===== src/rtl/instruction_decode_if.sv =====
// Fetch-side and execute-side handshakes of the decode stage, bundled into one interface.
// The master modport is the environment's view; the slave modport is the decode stage's view.
interface instruction_decode_if #(
  parameter int PC_W = 32
);
  logic            in_valid;
  logic            in_ready;
  logic [31:0]     in_instr;
  logic [PC_W-1:0] in_pc;

  logic            out_valid;
  logic            out_ready;
  logic [3:0]      out_cond;
  logic [2:0]      out_class;
  logic [3:0]      out_dp_op;
  logic            out_s;
  logic [3:0]      out_rn;
  logic [3:0]      out_rd;
  logic [3:0]      out_rm;
  logic [7:0]      out_shift;
  logic [3:0]      out_rot;
  logic [7:0]      out_imm8;
  logic [11:0]     out_off12;
  logic            out_ld;
  logic            out_up;
  logic [PC_W-1:0] out_pc;
  logic [PC_W-1:0] out_br_target;

  modport master (
    output in_valid, in_instr, in_pc, out_ready,
    input  in_ready, out_valid, out_cond, out_class, out_dp_op, out_s,
           out_rn, out_rd, out_rm, out_shift, out_rot, out_imm8, out_off12,
           out_ld, out_up, out_pc, out_br_target
  );

  modport slave (
    input  in_valid, in_instr, in_pc, out_ready,
    output in_ready, out_valid, out_cond, out_class, out_dp_op, out_s,
           out_rn, out_rd, out_rm, out_shift, out_rot, out_imm8, out_off12,
           out_ld, out_up, out_pc, out_br_target
  );
endinterface


===== src/rtl/instruction_decode_stage.sv =====
// Registered ARM-subset decode stage: decode on accept, DEPTH-entry FIFO, drain to execute.
// Optional macro DECODE_UNDEF_CNT_EN adds a saturating undefined-instruction counter port.
module instruction_decode_stage #(
  parameter int PC_W  = 32,
  parameter int DEPTH = 2,
  parameter int CNT_W = 16
) (
  input  logic                 clk,
  input  logic                 reset_n,
  input  logic                 flush,
  instruction_decode_if.slave  bus
`ifdef DECODE_UNDEF_CNT_EN
  ,
  output logic [CNT_W-1:0]     undef_cnt
`endif
);

  localparam int AW = (DEPTH > 1) ? $clog2(DEPTH) : 1;
  localparam logic [AW:0]   CNT_ONE  = 1;
  localparam logic [AW:0]   CNT_FULL = DEPTH[AW:0];
  localparam logic [AW-1:0] PTR_ONE  = 1;

  typedef enum logic [2:0] {
    CLS_DP_REG = 3'd0,
    CLS_DP_IMM = 3'd1,
    CLS_LDST   = 3'd2,
    CLS_B      = 3'd3,
    CLS_BL     = 3'd4,
    CLS_UNDEF  = 3'd7
  } cls_e;

  typedef struct packed {
    logic [3:0]      cond;
    cls_e            cls;
    logic [3:0]      dp_op;
    logic            s;
    logic [3:0]      rn;
    logic [3:0]      rd;
    logic [3:0]      rm;
    logic [7:0]      shift;
    logic [3:0]      rot;
    logic [7:0]      imm8;
    logic [11:0]     off12;
    logic            ld;
    logic            up;
    logic [PC_W-1:0] pc;
    logic [PC_W-1:0] br_target;
  } entry_t;

  entry_t          dec;
  entry_t          head;
  entry_t          mem [DEPTH];
  logic [AW-1:0]   wr_ptr;
  logic [AW-1:0]   rd_ptr;
  logic [AW:0]     count;
  logic            push;
  logic            pop;
  logic [7:0]      op;
  logic [31:0]     boff;
  logic [PC_W-1:0] target;

  assign op   = bus.in_instr[27:20];
  // Word offset, pre-shifted by 2 and sign-extended to 32 bits before resizing to PC_W.
  assign boff = {{6{bus.in_instr[23]}}, bus.in_instr[23:0], 2'b00};
  assign target = bus.in_pc + PC_W'(8) + PC_W'(signed'(boff));

  always_comb begin
    dec      = '0;
    dec.cond = bus.in_instr[31:28];
    dec.pc   = bus.in_pc;
    unique case (op[7:5])
      3'b000:  dec.cls = CLS_DP_REG;
      3'b001:  dec.cls = CLS_DP_IMM;
      3'b010:  dec.cls = CLS_LDST;
      3'b011:  dec.cls = bus.in_instr[4] ? CLS_UNDEF : CLS_LDST;
      3'b101:  dec.cls = op[4] ? CLS_BL : CLS_B;
      default: dec.cls = CLS_UNDEF;
    endcase

    case (dec.cls)
      CLS_DP_REG: begin
        dec.dp_op = bus.in_instr[24:21];
        dec.s     = bus.in_instr[20];
        dec.rn    = bus.in_instr[19:16];
        dec.rd    = bus.in_instr[15:12];
        dec.rm    = bus.in_instr[3:0];
        dec.shift = bus.in_instr[11:4];
      end
      CLS_DP_IMM: begin
        dec.dp_op = bus.in_instr[24:21];
        dec.s     = bus.in_instr[20];
        dec.rn    = bus.in_instr[19:16];
        dec.rd    = bus.in_instr[15:12];
        dec.rot   = bus.in_instr[11:8];
        dec.imm8  = bus.in_instr[7:0];
      end
      CLS_LDST: begin
        dec.rn    = bus.in_instr[19:16];
        dec.rd    = bus.in_instr[15:12];
        dec.rm    = bus.in_instr[3:0];
        dec.shift = bus.in_instr[11:4];
        dec.off12 = bus.in_instr[11:0];
        dec.ld    = bus.in_instr[20];
        dec.up    = bus.in_instr[23];
      end
      CLS_B, CLS_BL: dec.br_target = target;
      default: ;
    endcase
  end

  assign bus.in_ready  = (count < CNT_FULL);
  assign bus.out_valid = (count != '0);
  assign push = bus.in_valid && bus.in_ready;
  assign pop  = bus.out_valid && bus.out_ready;

  always_ff @(posedge clk or negedge reset_n) begin
    if (!reset_n) begin
      wr_ptr <= '0;
      rd_ptr <= '0;
      count  <= '0;
    end else if (flush) begin
      wr_ptr <= '0;
      rd_ptr <= '0;
      count  <= '0;
    end else begin
      if (push) wr_ptr <= wr_ptr + PTR_ONE;
      if (pop)  rd_ptr <= rd_ptr + PTR_ONE;
      case ({push, pop})
        2'b10:   count <= count + CNT_ONE;
        2'b01:   count <= count - CNT_ONE;
        default: count <= count;
      endcase
    end
  end

  // Storage needs no reset: the head is masked to zero whenever count is zero.
  always_ff @(posedge clk) begin
    if (push && !flush) mem[wr_ptr] <= dec;
  end

  assign head = bus.out_valid ? mem[rd_ptr] : '0;

  assign bus.out_cond      = head.cond;
  assign bus.out_class     = head.cls;
  assign bus.out_dp_op     = head.dp_op;
  assign bus.out_s         = head.s;
  assign bus.out_rn        = head.rn;
  assign bus.out_rd        = head.rd;
  assign bus.out_rm        = head.rm;
  assign bus.out_shift     = head.shift;
  assign bus.out_rot       = head.rot;
  assign bus.out_imm8      = head.imm8;
  assign bus.out_off12     = head.off12;
  assign bus.out_ld        = head.ld;
  assign bus.out_up        = head.up;
  assign bus.out_pc        = head.pc;
  assign bus.out_br_target = head.br_target;

`ifdef DECODE_UNDEF_CNT_EN
  localparam logic [CNT_W-1:0] UCNT_ONE = 1;

  // A push dropped by flush never reaches the buffer, so it is not counted.
  always_ff @(posedge clk or negedge reset_n) begin
    if (!reset_n) begin
      undef_cnt <= '0;
    end else if (push && !flush && dec.cls == CLS_UNDEF && undef_cnt != '1) begin
      undef_cnt <= undef_cnt + UCNT_ONE;
    end
  end
`endif

endmodule


===== src/flat_wrapper.sv =====
// flat-port wrapper written by rule: the top's interface ports become plain ports
module instruction_decode_stage_flat 
#(
  parameter int PC_W  = 32,
  parameter int DEPTH = 2,
  parameter int CNT_W = 16
)
  (clk, reset_n, flush, bus_in_valid, bus_in_instr, bus_in_pc, bus_out_ready, bus_in_ready, bus_out_valid, bus_out_cond, bus_out_class, bus_out_dp_op, bus_out_s, bus_out_rn, bus_out_rd, bus_out_rm, bus_out_shift, bus_out_rot, bus_out_imm8, bus_out_off12, bus_out_ld, bus_out_up, bus_out_pc, bus_out_br_target);
  instruction_decode_if #(.PC_W(PC_W)) bus_i ();
  input  logic clk;
  input  logic reset_n;
  input  logic flush;
  input wire logic [$bits(bus_i.in_valid)-1:0] bus_in_valid;
  input wire logic [$bits(bus_i.in_instr)-1:0] bus_in_instr;
  input wire logic [$bits(bus_i.in_pc)-1:0] bus_in_pc;
  input wire logic [$bits(bus_i.out_ready)-1:0] bus_out_ready;
  output wire logic [$bits(bus_i.in_ready)-1:0] bus_in_ready;
  output wire logic [$bits(bus_i.out_valid)-1:0] bus_out_valid;
  output wire logic [$bits(bus_i.out_cond)-1:0] bus_out_cond;
  output wire logic [$bits(bus_i.out_class)-1:0] bus_out_class;
  output wire logic [$bits(bus_i.out_dp_op)-1:0] bus_out_dp_op;
  output wire logic [$bits(bus_i.out_s)-1:0] bus_out_s;
  output wire logic [$bits(bus_i.out_rn)-1:0] bus_out_rn;
  output wire logic [$bits(bus_i.out_rd)-1:0] bus_out_rd;
  output wire logic [$bits(bus_i.out_rm)-1:0] bus_out_rm;
  output wire logic [$bits(bus_i.out_shift)-1:0] bus_out_shift;
  output wire logic [$bits(bus_i.out_rot)-1:0] bus_out_rot;
  output wire logic [$bits(bus_i.out_imm8)-1:0] bus_out_imm8;
  output wire logic [$bits(bus_i.out_off12)-1:0] bus_out_off12;
  output wire logic [$bits(bus_i.out_ld)-1:0] bus_out_ld;
  output wire logic [$bits(bus_i.out_up)-1:0] bus_out_up;
  output wire logic [$bits(bus_i.out_pc)-1:0] bus_out_pc;
  output wire logic [$bits(bus_i.out_br_target)-1:0] bus_out_br_target;
  assign bus_i.in_valid = bus_in_valid;
  assign bus_i.in_instr = bus_in_instr;
  assign bus_i.in_pc = bus_in_pc;
  assign bus_i.out_ready = bus_out_ready;
  assign bus_in_ready = bus_i.in_ready;
  assign bus_out_valid = bus_i.out_valid;
  assign bus_out_cond = bus_i.out_cond;
  assign bus_out_class = bus_i.out_class;
  assign bus_out_dp_op = bus_i.out_dp_op;
  assign bus_out_s = bus_i.out_s;
  assign bus_out_rn = bus_i.out_rn;
  assign bus_out_rd = bus_i.out_rd;
  assign bus_out_rm = bus_i.out_rm;
  assign bus_out_shift = bus_i.out_shift;
  assign bus_out_rot = bus_i.out_rot;
  assign bus_out_imm8 = bus_i.out_imm8;
  assign bus_out_off12 = bus_i.out_off12;
  assign bus_out_ld = bus_i.out_ld;
  assign bus_out_up = bus_i.out_up;
  assign bus_out_pc = bus_i.out_pc;
  assign bus_out_br_target = bus_i.out_br_target;
  instruction_decode_stage #(.PC_W(PC_W), .DEPTH(DEPTH), .CNT_W(CNT_W)) u_core (.clk(clk), .reset_n(reset_n), .flush(flush), .bus(bus_i));
endmodule

===== config.mk =====
export PLATFORM = ihp-sg13g2
export DESIGN_NAME = instruction_decode_stage_flat
export DESIGN_NICKNAME = d
export VERILOG_FILES = /design/src/rtl/instruction_decode_if.sv /design/src/rtl/instruction_decode_stage.sv /design/src/flat_wrapper.sv
export SDC_FILE = /design/constraint.sdc
export NUM_CORES = 1
export LEC_CHECK = 0
export BUFFER_PORTS_ARGS = -buffer_cell sg13g2_buf_2
export CORE_ASPECT_RATIO = 1.5
export CORE_MARGIN = 20
export CORE_UTILIZATION = 43
export CTS_BUF_LIST = sg13g2_buf_4 sg13g2_buf_8 sg13g2_buf_16
export DETAILED_ROUTE_END_ITERATION = 6
export GPL_ROUTABILITY_DRIVEN = 0
export GPL_TIMING_DRIVEN = 0
export PLACE_DENSITY = 0.65
export SETUP_SLACK_MARGIN = 0.4
export SYNTH_ARGS = -nofsm -noshare
export SYNTH_HDL_FRONTEND = slang
export SYNTH_SLANG_ARGS = --single-unit

===== constraint.sdc =====
create_clock -name clk -period 1.8 [get_ports clk]
set_input_delay 0.09 -clock clk [delete_from_list [all_inputs] [get_ports clk]]
set_output_delay 0.09 -clock clk [all_outputs]
set_load 0.05 [all_outputs]

==> results of run 1 <==
-- flip-flops by register name, indices dropped and copies added (netlist names) --
signal,count
u_core.mem,244
u_core.count,2
u_core.wr_ptr,1
u_core.rd_ptr,1
-- stage by stage --
stage,area (sq um),hold slack (ps),utilization [%],TNS (ps),setup WS (ps)
after global placement,29900,243,49.6,-14510,-693
after CTS,38200,2.07,63.4,-1380,-140
after detailed placement,30700,244,51.1,-33370,-883
after global routing,41200,2.42,68.4,-10700,-453
after floorplan,28500,143,-,-1180,-168
final,41200,29.7,68.4,-6770,-324
-- power groups by stage --
stage          clock [mW]  sequential (mW)  combinational (mW)
3_5_place_dp            0             8.95                2.44
5_1_grt              5.27             8.98                4.00
3_3_place_gp            0             8.92                2.31
2_1_floorplan           0             8.86                1.72
6_report             5.07             8.92                3.75
4_1_cts              5.06             8.90                3.17
-- layout by cell type, fill, tap and decap left out, types with 3 or more instances in the layout --
cell,count
sg13g2_a21o_1,10
sg13g2_a21oi_1,29
sg13g2_a21oi_2,134
sg13g2_a221oi_1,14
sg13g2_a22oi_1,26
sg13g2_and2_1,11
sg13g2_and3_1,12
sg13g2_and4_1,4
sg13g2_buf_1,223
sg13g2_buf_16,124
sg13g2_buf_2,93
sg13g2_buf_4,53
sg13g2_buf_8,185
sg13g2_dfrbpq_1,245
sg13g2_dfrbpq_2,3
sg13g2_dlygate4sd3_1,10
sg13g2_inv_1,25
sg13g2_inv_2,4
sg13g2_mux2_1,65
sg13g2_nand2_1,362
sg13g2_nand2_2,82
sg13g2_nand2b_1,134
sg13g2_nand3_1,12
sg13g2_nand4_1,5
sg13g2_nor2_1,42
sg13g2_nor2_2,10
sg13g2_nor2b_1,3
sg13g2_nor3_1,9
sg13g2_nor3_2,7
sg13g2_nor4_2,4
sg13g2_o21ai_1,241
sg13g2_or2_1,7
sg13g2_or3_1,3
sg13g2_tiehi,244
sg13g2_xnor2_1,63
sg13g2_xor2_1,26
-- worst paths after layout --
check                      depth (start not counted)  slack (ps)                end
hold reg to reg                                    2         280  u_core.mem[0][52]
min in group asynchronous                          2         410    u_core.count[1]
max in group asynchronous                          2        1370      u_core.wr_ptr
hold / removal                                     3          30  u_core.mem[0][91]
setup reg to reg                                  11         450  u_core.mem[0][25]
setup / recovery                                  29        -320  u_core.mem[1][19]
-- layout make-up --
| class | count | area [sq um] | share of cell area (%) |
|---|---|---|---|
| multi-input combinational | 1327 | 13700 | 33.2 |
| sequential | 248 | 12200 | 29.5 |
| timing repair buffer | 485 | 8440 | 20.5 |
| buffer | 162 | 3090 | 7.50 |
| clock buffer | 41 | 1860 | 4.52 |
| tie | 244 | 1770 | 4.30 |
| inverter | 29 | 165 | 0.401 |
-- tightest hold or removal path, stage by stage --
cell and delay [ps]:
sg13g2_buf_16 70, sg13g2_nand2_1 50, sg13g2_o21ai_1 50
-- cell families (layout without fill, tap and decap cells) --
family,after synthesis,after routing
AND/OR/NAND/NOR,718,718
XOR/XNOR,89,89
buffers and inverters,191,717
flip-flops,248,248
other,1,244
AO/OA/AOI/OAI,455,455
multiplexers,65,65
-- timing repair --
action,4_1_cts,5_1_grt
hold buffers,10,0
pin swaps,150,182
setup buffers,152,47
endpoints found under the hold margin,23,0
setup endpoints to repair,354,329
resized for setup,686,305
-- layer usage --
metal   global-route usage (%)  vias to the layer above  routed length, microns
Metal4                   0.886                        8                    6710
Metal2                    32.0                     7182                   42500
Metal3                    16.6                      769                   31000
Metal1                       -                     7390                       -
Metal5                       0                        -                      39
==> impl_metrics.tcl, run 1 <==
set metrics [dict create \
    skew_ps 8.15 \
    timing.critical_path.max_delay_family "buffers and inverters" \
    synthesis.area_sq_um 26300 \
    clock_buffer_count_from_cts 40 \
    holdCritStartpoint "bus_in_instr[5]" \
    post-route-min-period_ps 2120 \
    timing.critical_path.slowest_stage_cell "sg13g2_xnor2_1" \
    crit_fanout 2 \
    gate_power_share_pct 21.1 \
    yosys_most_used_dff "sg13g2_dfrbpq_1" \
    insertedDiodeCount 0 \
    floorplan.core_area_sq_um 60200 \
    setup.worst_path.class "primary input to flip-flop" \
    n_fill_cell 2717 \
    yosys.cell_count.top_type "sg13g2_nand2_1" \
    rows 79 \
    io_pins 193 \
    totalWireLength_microns 80300 \
    crit_path_frequent_cell "sg13g2_buf_1" \
    yosys.area_share.xor_xnor_pct 4.91 \
    finalSetupViolations 38 \
    ctsRootBufferMaster "sg13g2_buf_16" \
    wire_length_of_the_first_global_routing_pass_microns 112000 \
    post_synth_main_area_contributors "sg13g2_dfrbpq_1, sg13g2_nand2_1, sg13g2_o21ai_1" \
    critical_path_buffer_and_inverter_count 24 \
    clk-insertion-delay-late_ps 270 \
    post_synth_and_or_nand_nor_area_fraction_pct 21.9 \
    port_buffers 153 \
    num_vias 15349 \
    detailedRoute.firstPassIterationCount 5 \
    die-width_microns 242 \
    complex_gate_fraction_of_the_synthesized_area_pct 16.3 \
    grt_start_max_net_pins 9 \
    grt_pass1_vias 14310 \
    cp-startpoint "bus_in_pc[19]" \
    rsz0062_at_grt "true" \
    drtAntennaViolNets 0 \
    avgSynthCellArea_sq_um 14.9 \
    syn_inst 1767 \
    outcome "finished with violations" \
    violations "negative setup slack" \
    areaGrowthSynthToFinish_pct 56.3 \
    synth_comb_area_leader "simple AND/OR/NAND/NOR gates" \
    first_iter_violations 1246 \
    drc 0 \
    finalHoldViolCount 0 \
    synth.cells.most_frequent "sg13g2_nand2_1, sg13g2_dfrbpq_1, sg13g2_o21ai_1" \
    p_seq_share_pct 50.3 \
    globalRouteTotalUtil_pct 12.0 \
    max_fanout_violation_count 0 \
    ys.warnings.count 1 \
    ys_seq_elements 248 \
    maxSlewHeadroom_pct 83.7 \
    static-leakage-power_nw 1640 \
    power_density_nw_per_um2 431 \
    drv_cap 0 \
    cts_buffer_depth 3 \
    initial_utilization_pct 43.7 \
    p_int_mw 13.8 \
    switching_power_mw 3.93 \
    fin_total_pwr_mw 17.7 \
    drive_above_1_share_pct 27.9 \
    instances_no_fill 2536 \
    post_drt_via_cell_ratio 6.05 \
    post-synth-top-area-fraction_pct 46.2 \
    fp.dieArea_sq_um 83000 \
    tightestPinTransition_ps 408 \
    detailedPlacementHpwl_microns 57800 \
    peakVddDrop_mv 10.1 \
    die-height_microns 343 \
    numPlacedInstances 2286 \
    taps 0 \
    required_ps 1930 \
    routed_wire_length_per_instance_microns 31.7 \
    number_of_antenna_violations_at_the_first_check_in_global_routing 0 \
    globalRoute.totalOverflow 0 \
    path_class_of_the_lowest_slack_min_delay_path "primary input to flip-flop" \
    start_kind "primary input" \
    worst_r2r_startpoint "u_core.count[1]" \
    yosys.area.top_type "sg13g2_dfrbpq_1" \
    cts_htree_levels 3 \
    cts_tree "built" \
    fin_ws_ps -324 \
    clock_slew_at_the_register_clock_pins_of_the_worst_setup_and_hold_paths_ps 20 \
    final_net_count 2606 \
    crit_arrival_ps 2260 \
    slew_viol_final 0 \
    sw_frac_of_total_pct 22.2 \
    cts.sinks 248 \
    yosysSeqAreaShare_pct 46.2 \
    finalCritPeriodShare_pct 118 \
    maxClockFrequency_mhz 471 \
    cp-end-kind "flip-flop" \
    synth.mux.area_fraction_pct 4.48 \
    distinct_cell_type_count_of_the_synthesized_netlist 39 \
    critPathMaxStageDelay_ps 140 \
    power_frac_clock_pct 28.6 \
]
Power figures use the tool's default switching activity.
==> inputs of run 2 (changes only) <==
--- a/config.mk
+++ b/config.mk
@@ -15,6 +15,7 @@
 export GPL_TIMING_DRIVEN = 0
 export PLACE_DENSITY = 0.65
 export SETUP_SLACK_MARGIN = 0.4
+export SKIP_LAST_GASP = 1
 export SYNTH_ARGS = -nofsm -noshare
 export SYNTH_HDL_FRONTEND = slang
 export SYNTH_SLANG_ARGS = --single-unit
==> run 2 against run 1 <==
Net effect: the run still ends with negative setup slack unresolved; via count decreased by 1.5%; core utilization decreased by 1.8 points; non-clock buffer count decreased by 3; register-to-register slack about the same; fmax decreased by 1.1%; sequential power about the same; cell area decreased by 2.6%; clock-buffer cell count unchanged; cell count decreased by 0.12%; critical path type unchanged.
==> impl_metrics.tcl, run 2 (same netlist as run 1, synthesis figures left out) <==
set metrics [dict create \
    outcome "finished with violations" \
    violations "negative setup slack" \
    final_net_count 2603 \
    die-height_microns 343 \
    cts.sinks 248 \
    r2r_slack_ps 440 \
    fp.dieArea_sq_um 83000 \
    finalCritPeriodShare_pct 119 \
    cp-end-kind "flip-flop" \
    start_kind "primary input" \
    num_vias 15113 \
    detailedRoute.firstPassIterationCount 5 \
    drv_cap 0 \
    post-route-min-period_ps 2150 \
    die-width_microns 242 \
    cts_buffer_depth 3 \
    globalRoute.totalOverflow 0 \
    peakVddDrop_mv 26.5 \
    setup_total_negative_slack_ps -6560 \
    finalHoldViolCount 0 \
    worst_r2r_endpoint "u_core.mem[0][25]" \
    static-leakage-power_nw 1660 \
    required_ps 1930 \
    post_drt_via_cell_ratio 5.97 \
    largest_register_ff_count 244 \
    globalRouteTotalUtil_pct 11.9 \
    insertedDiodeCount 0 \
    crit_fanout 5 \
    ctsRootBufferMaster "sg13g2_buf_16" \
    largest_register_by_flop_count "u_core.mem" \
    top_library_cells_by_usage_in_the_layout_fill_and_taps_aside "sg13g2_nand2_1, sg13g2_dfrbpq_1, sg13g2_tiehi" \
    maxSlewHeadroom_pct 83.6 \
    fin_ws_ps -347 \
    floorplan.core_area_sq_um 60200 \
    wire_length_of_the_first_global_routing_pass_microns 111000 \
    rows 79 \
    number_of_antenna_violations_at_the_first_check_in_global_routing 0 \
    grt_pass1_vias 14233 \
    instances_no_fill 2533 \
    path_class_of_the_lowest_slack_min_delay_path "primary input to flip-flop" \
    holdWs_ps 34.0 \
    routed_wire_length_per_instance_microns 30.9 \
    setup.worst_path.class "primary input to flip-flop" \
    cts_htree_levels 3 \
    clk-insertion-delay-late_ps 270 \
    io_pins 193 \
    finalSetupViolations 38 \
    areaGrowthSynthToFinish_pct 52.3 \
    n_fill_cell 2839 \
    power_density_nw_per_um2 437 \
    drc 0 \
    tightestPinTransition_ps 411 \
    cp-endpoint "u_core.mem[1][29]" \
    port_buffers 153 \
    totalWireLength_microns 78200 \
    grt_start_max_net_pins 9 \
    maxClockFrequency_mhz 466 \
    cts_tree "built" \
    ff2ff_path_depth 11 \
    mostFrequentLayoutCell "sg13g2_nand2_1" \
    clock_buffer_count_from_cts 40 \
    rsz0062_at_grt "true" \
    max_fanout_violation_count 0 \
    layout_top_registers "u_core.mem: 244 flops, u_core.count: 2 flops" \
    numPlacedInstances 2286 \
    first_iter_violations 1145 \
    clock_slew_at_the_register_clock_pins_of_the_worst_setup_and_hold_paths_ps 20 \
    cp-startpoint "bus_in_pc[19]" \
    slew_viol_final 0 \
    detailedPlacementHpwl_microns 57800 \
    initial_utilization_pct 43.7 \
    taps 0 \
    skew_ps 9.50 \
    drive_above_1_share_pct 26.5 \
    worst_r2r_startpoint "u_core.count[1]" \
    crit_arrival_ps 2280 \
    drtAntennaViolNets 0 \
]
run 2: worst min path at each step:
stage | cells after the start | end | from
final | 3 | u_core.mem[0][91] | bus_in_instr[5]
after global routing | 3 | u_core.mem[0][91] | bus_in_instr[5]
after CTS | 3 | u_core.mem[1][91] | bus_in_instr[5]
after detailed placement | 2 | u_core.count[0] | flush
after global placement | 2 | u_core.count[0] | flush
after floorplan | 1 | u_core.count[0] | flush
run 2: what timing repair did:
action,CTS,global route
setup buffers,152,44
hold endpoints to repair,23,0
pin swaps,124,153
gates resized for setup,591,307
hold buffers,10,0
setup endpoints to repair,354,328
run 2: layout make-up:
class | count | area (sq um) | share of cell area [%]
multi-input combinational | 1327 | 13600 | 33.9
sequential | 248 | 12200 | 30.3
timing repair buffer | 482 | 7690 | 19.2
buffer | 162 | 2840 | 7.09
clock buffer | 41 | 1860 | 4.64
tie | 244 | 1770 | 4.42
inverter | 29 | 163 | 0.407
run 2: stage by stage:
step | utilization, % | worst slack, ps | area (sq um) | power [mW]
2_1_floorplan | - | -168 | 28500 | 10.6
3_3_place_gp | 49.6 | -693 | 29900 | 11.2
3_5_place_dp | 51.1 | -883 | 30700 | 11.4
4_1_cts | 62.2 | -140 | 37500 | 17.0
5_1_grt | 66.6 | -411 | 40100 | 18.1
6_report | 66.6 | -347 | 40100 | 17.5
run 2: critical path, stage by stage:
cell	delay, ps
sg13g2_buf_16	60
sg13g2_xnor2_1	100
sg13g2_buf_2	100
sg13g2_o21ai_1	110
sg13g2_buf_1	90
sg13g2_buf_1	60
sg13g2_buf_1	60
sg13g2_buf_1	60
sg13g2_buf_1	60
sg13g2_and4_1	150
sg13g2_a22oi_1	100
sg13g2_buf_1	100
sg13g2_a22oi_1	90
sg13g2_buf_4	140
sg13g2_o21ai_1	70
sg13g2_a22oi_1	180
sg13g2_buf_1	120
sg13g2_a221oi_1	70
sg13g2_a221oi_1	130
sg13g2_xnor2_1	240
sg13g2_o21ai_1	100
run 2: metal layers:
| metal | wire length (microns) | global-route usage, % | part of all wire (%) |
|---|---|---|---|
| Metal2 | 41000 | 31.4 | 52 |
| Metal3 | 30400 | 16.5 | 39 |
| Metal4 | 6710 | 1.27 | 8.6 |
| Metal5 | 30 | 0 | 0.038 |
run 2: where the power goes:
group          total, mW  switching [mW]  internal (mW)
Clock               5.06            1.74           3.32
Combinational       3.55            1.82           1.73
Sequential          8.92           0.304           8.62
Total               17.5            3.87           13.7
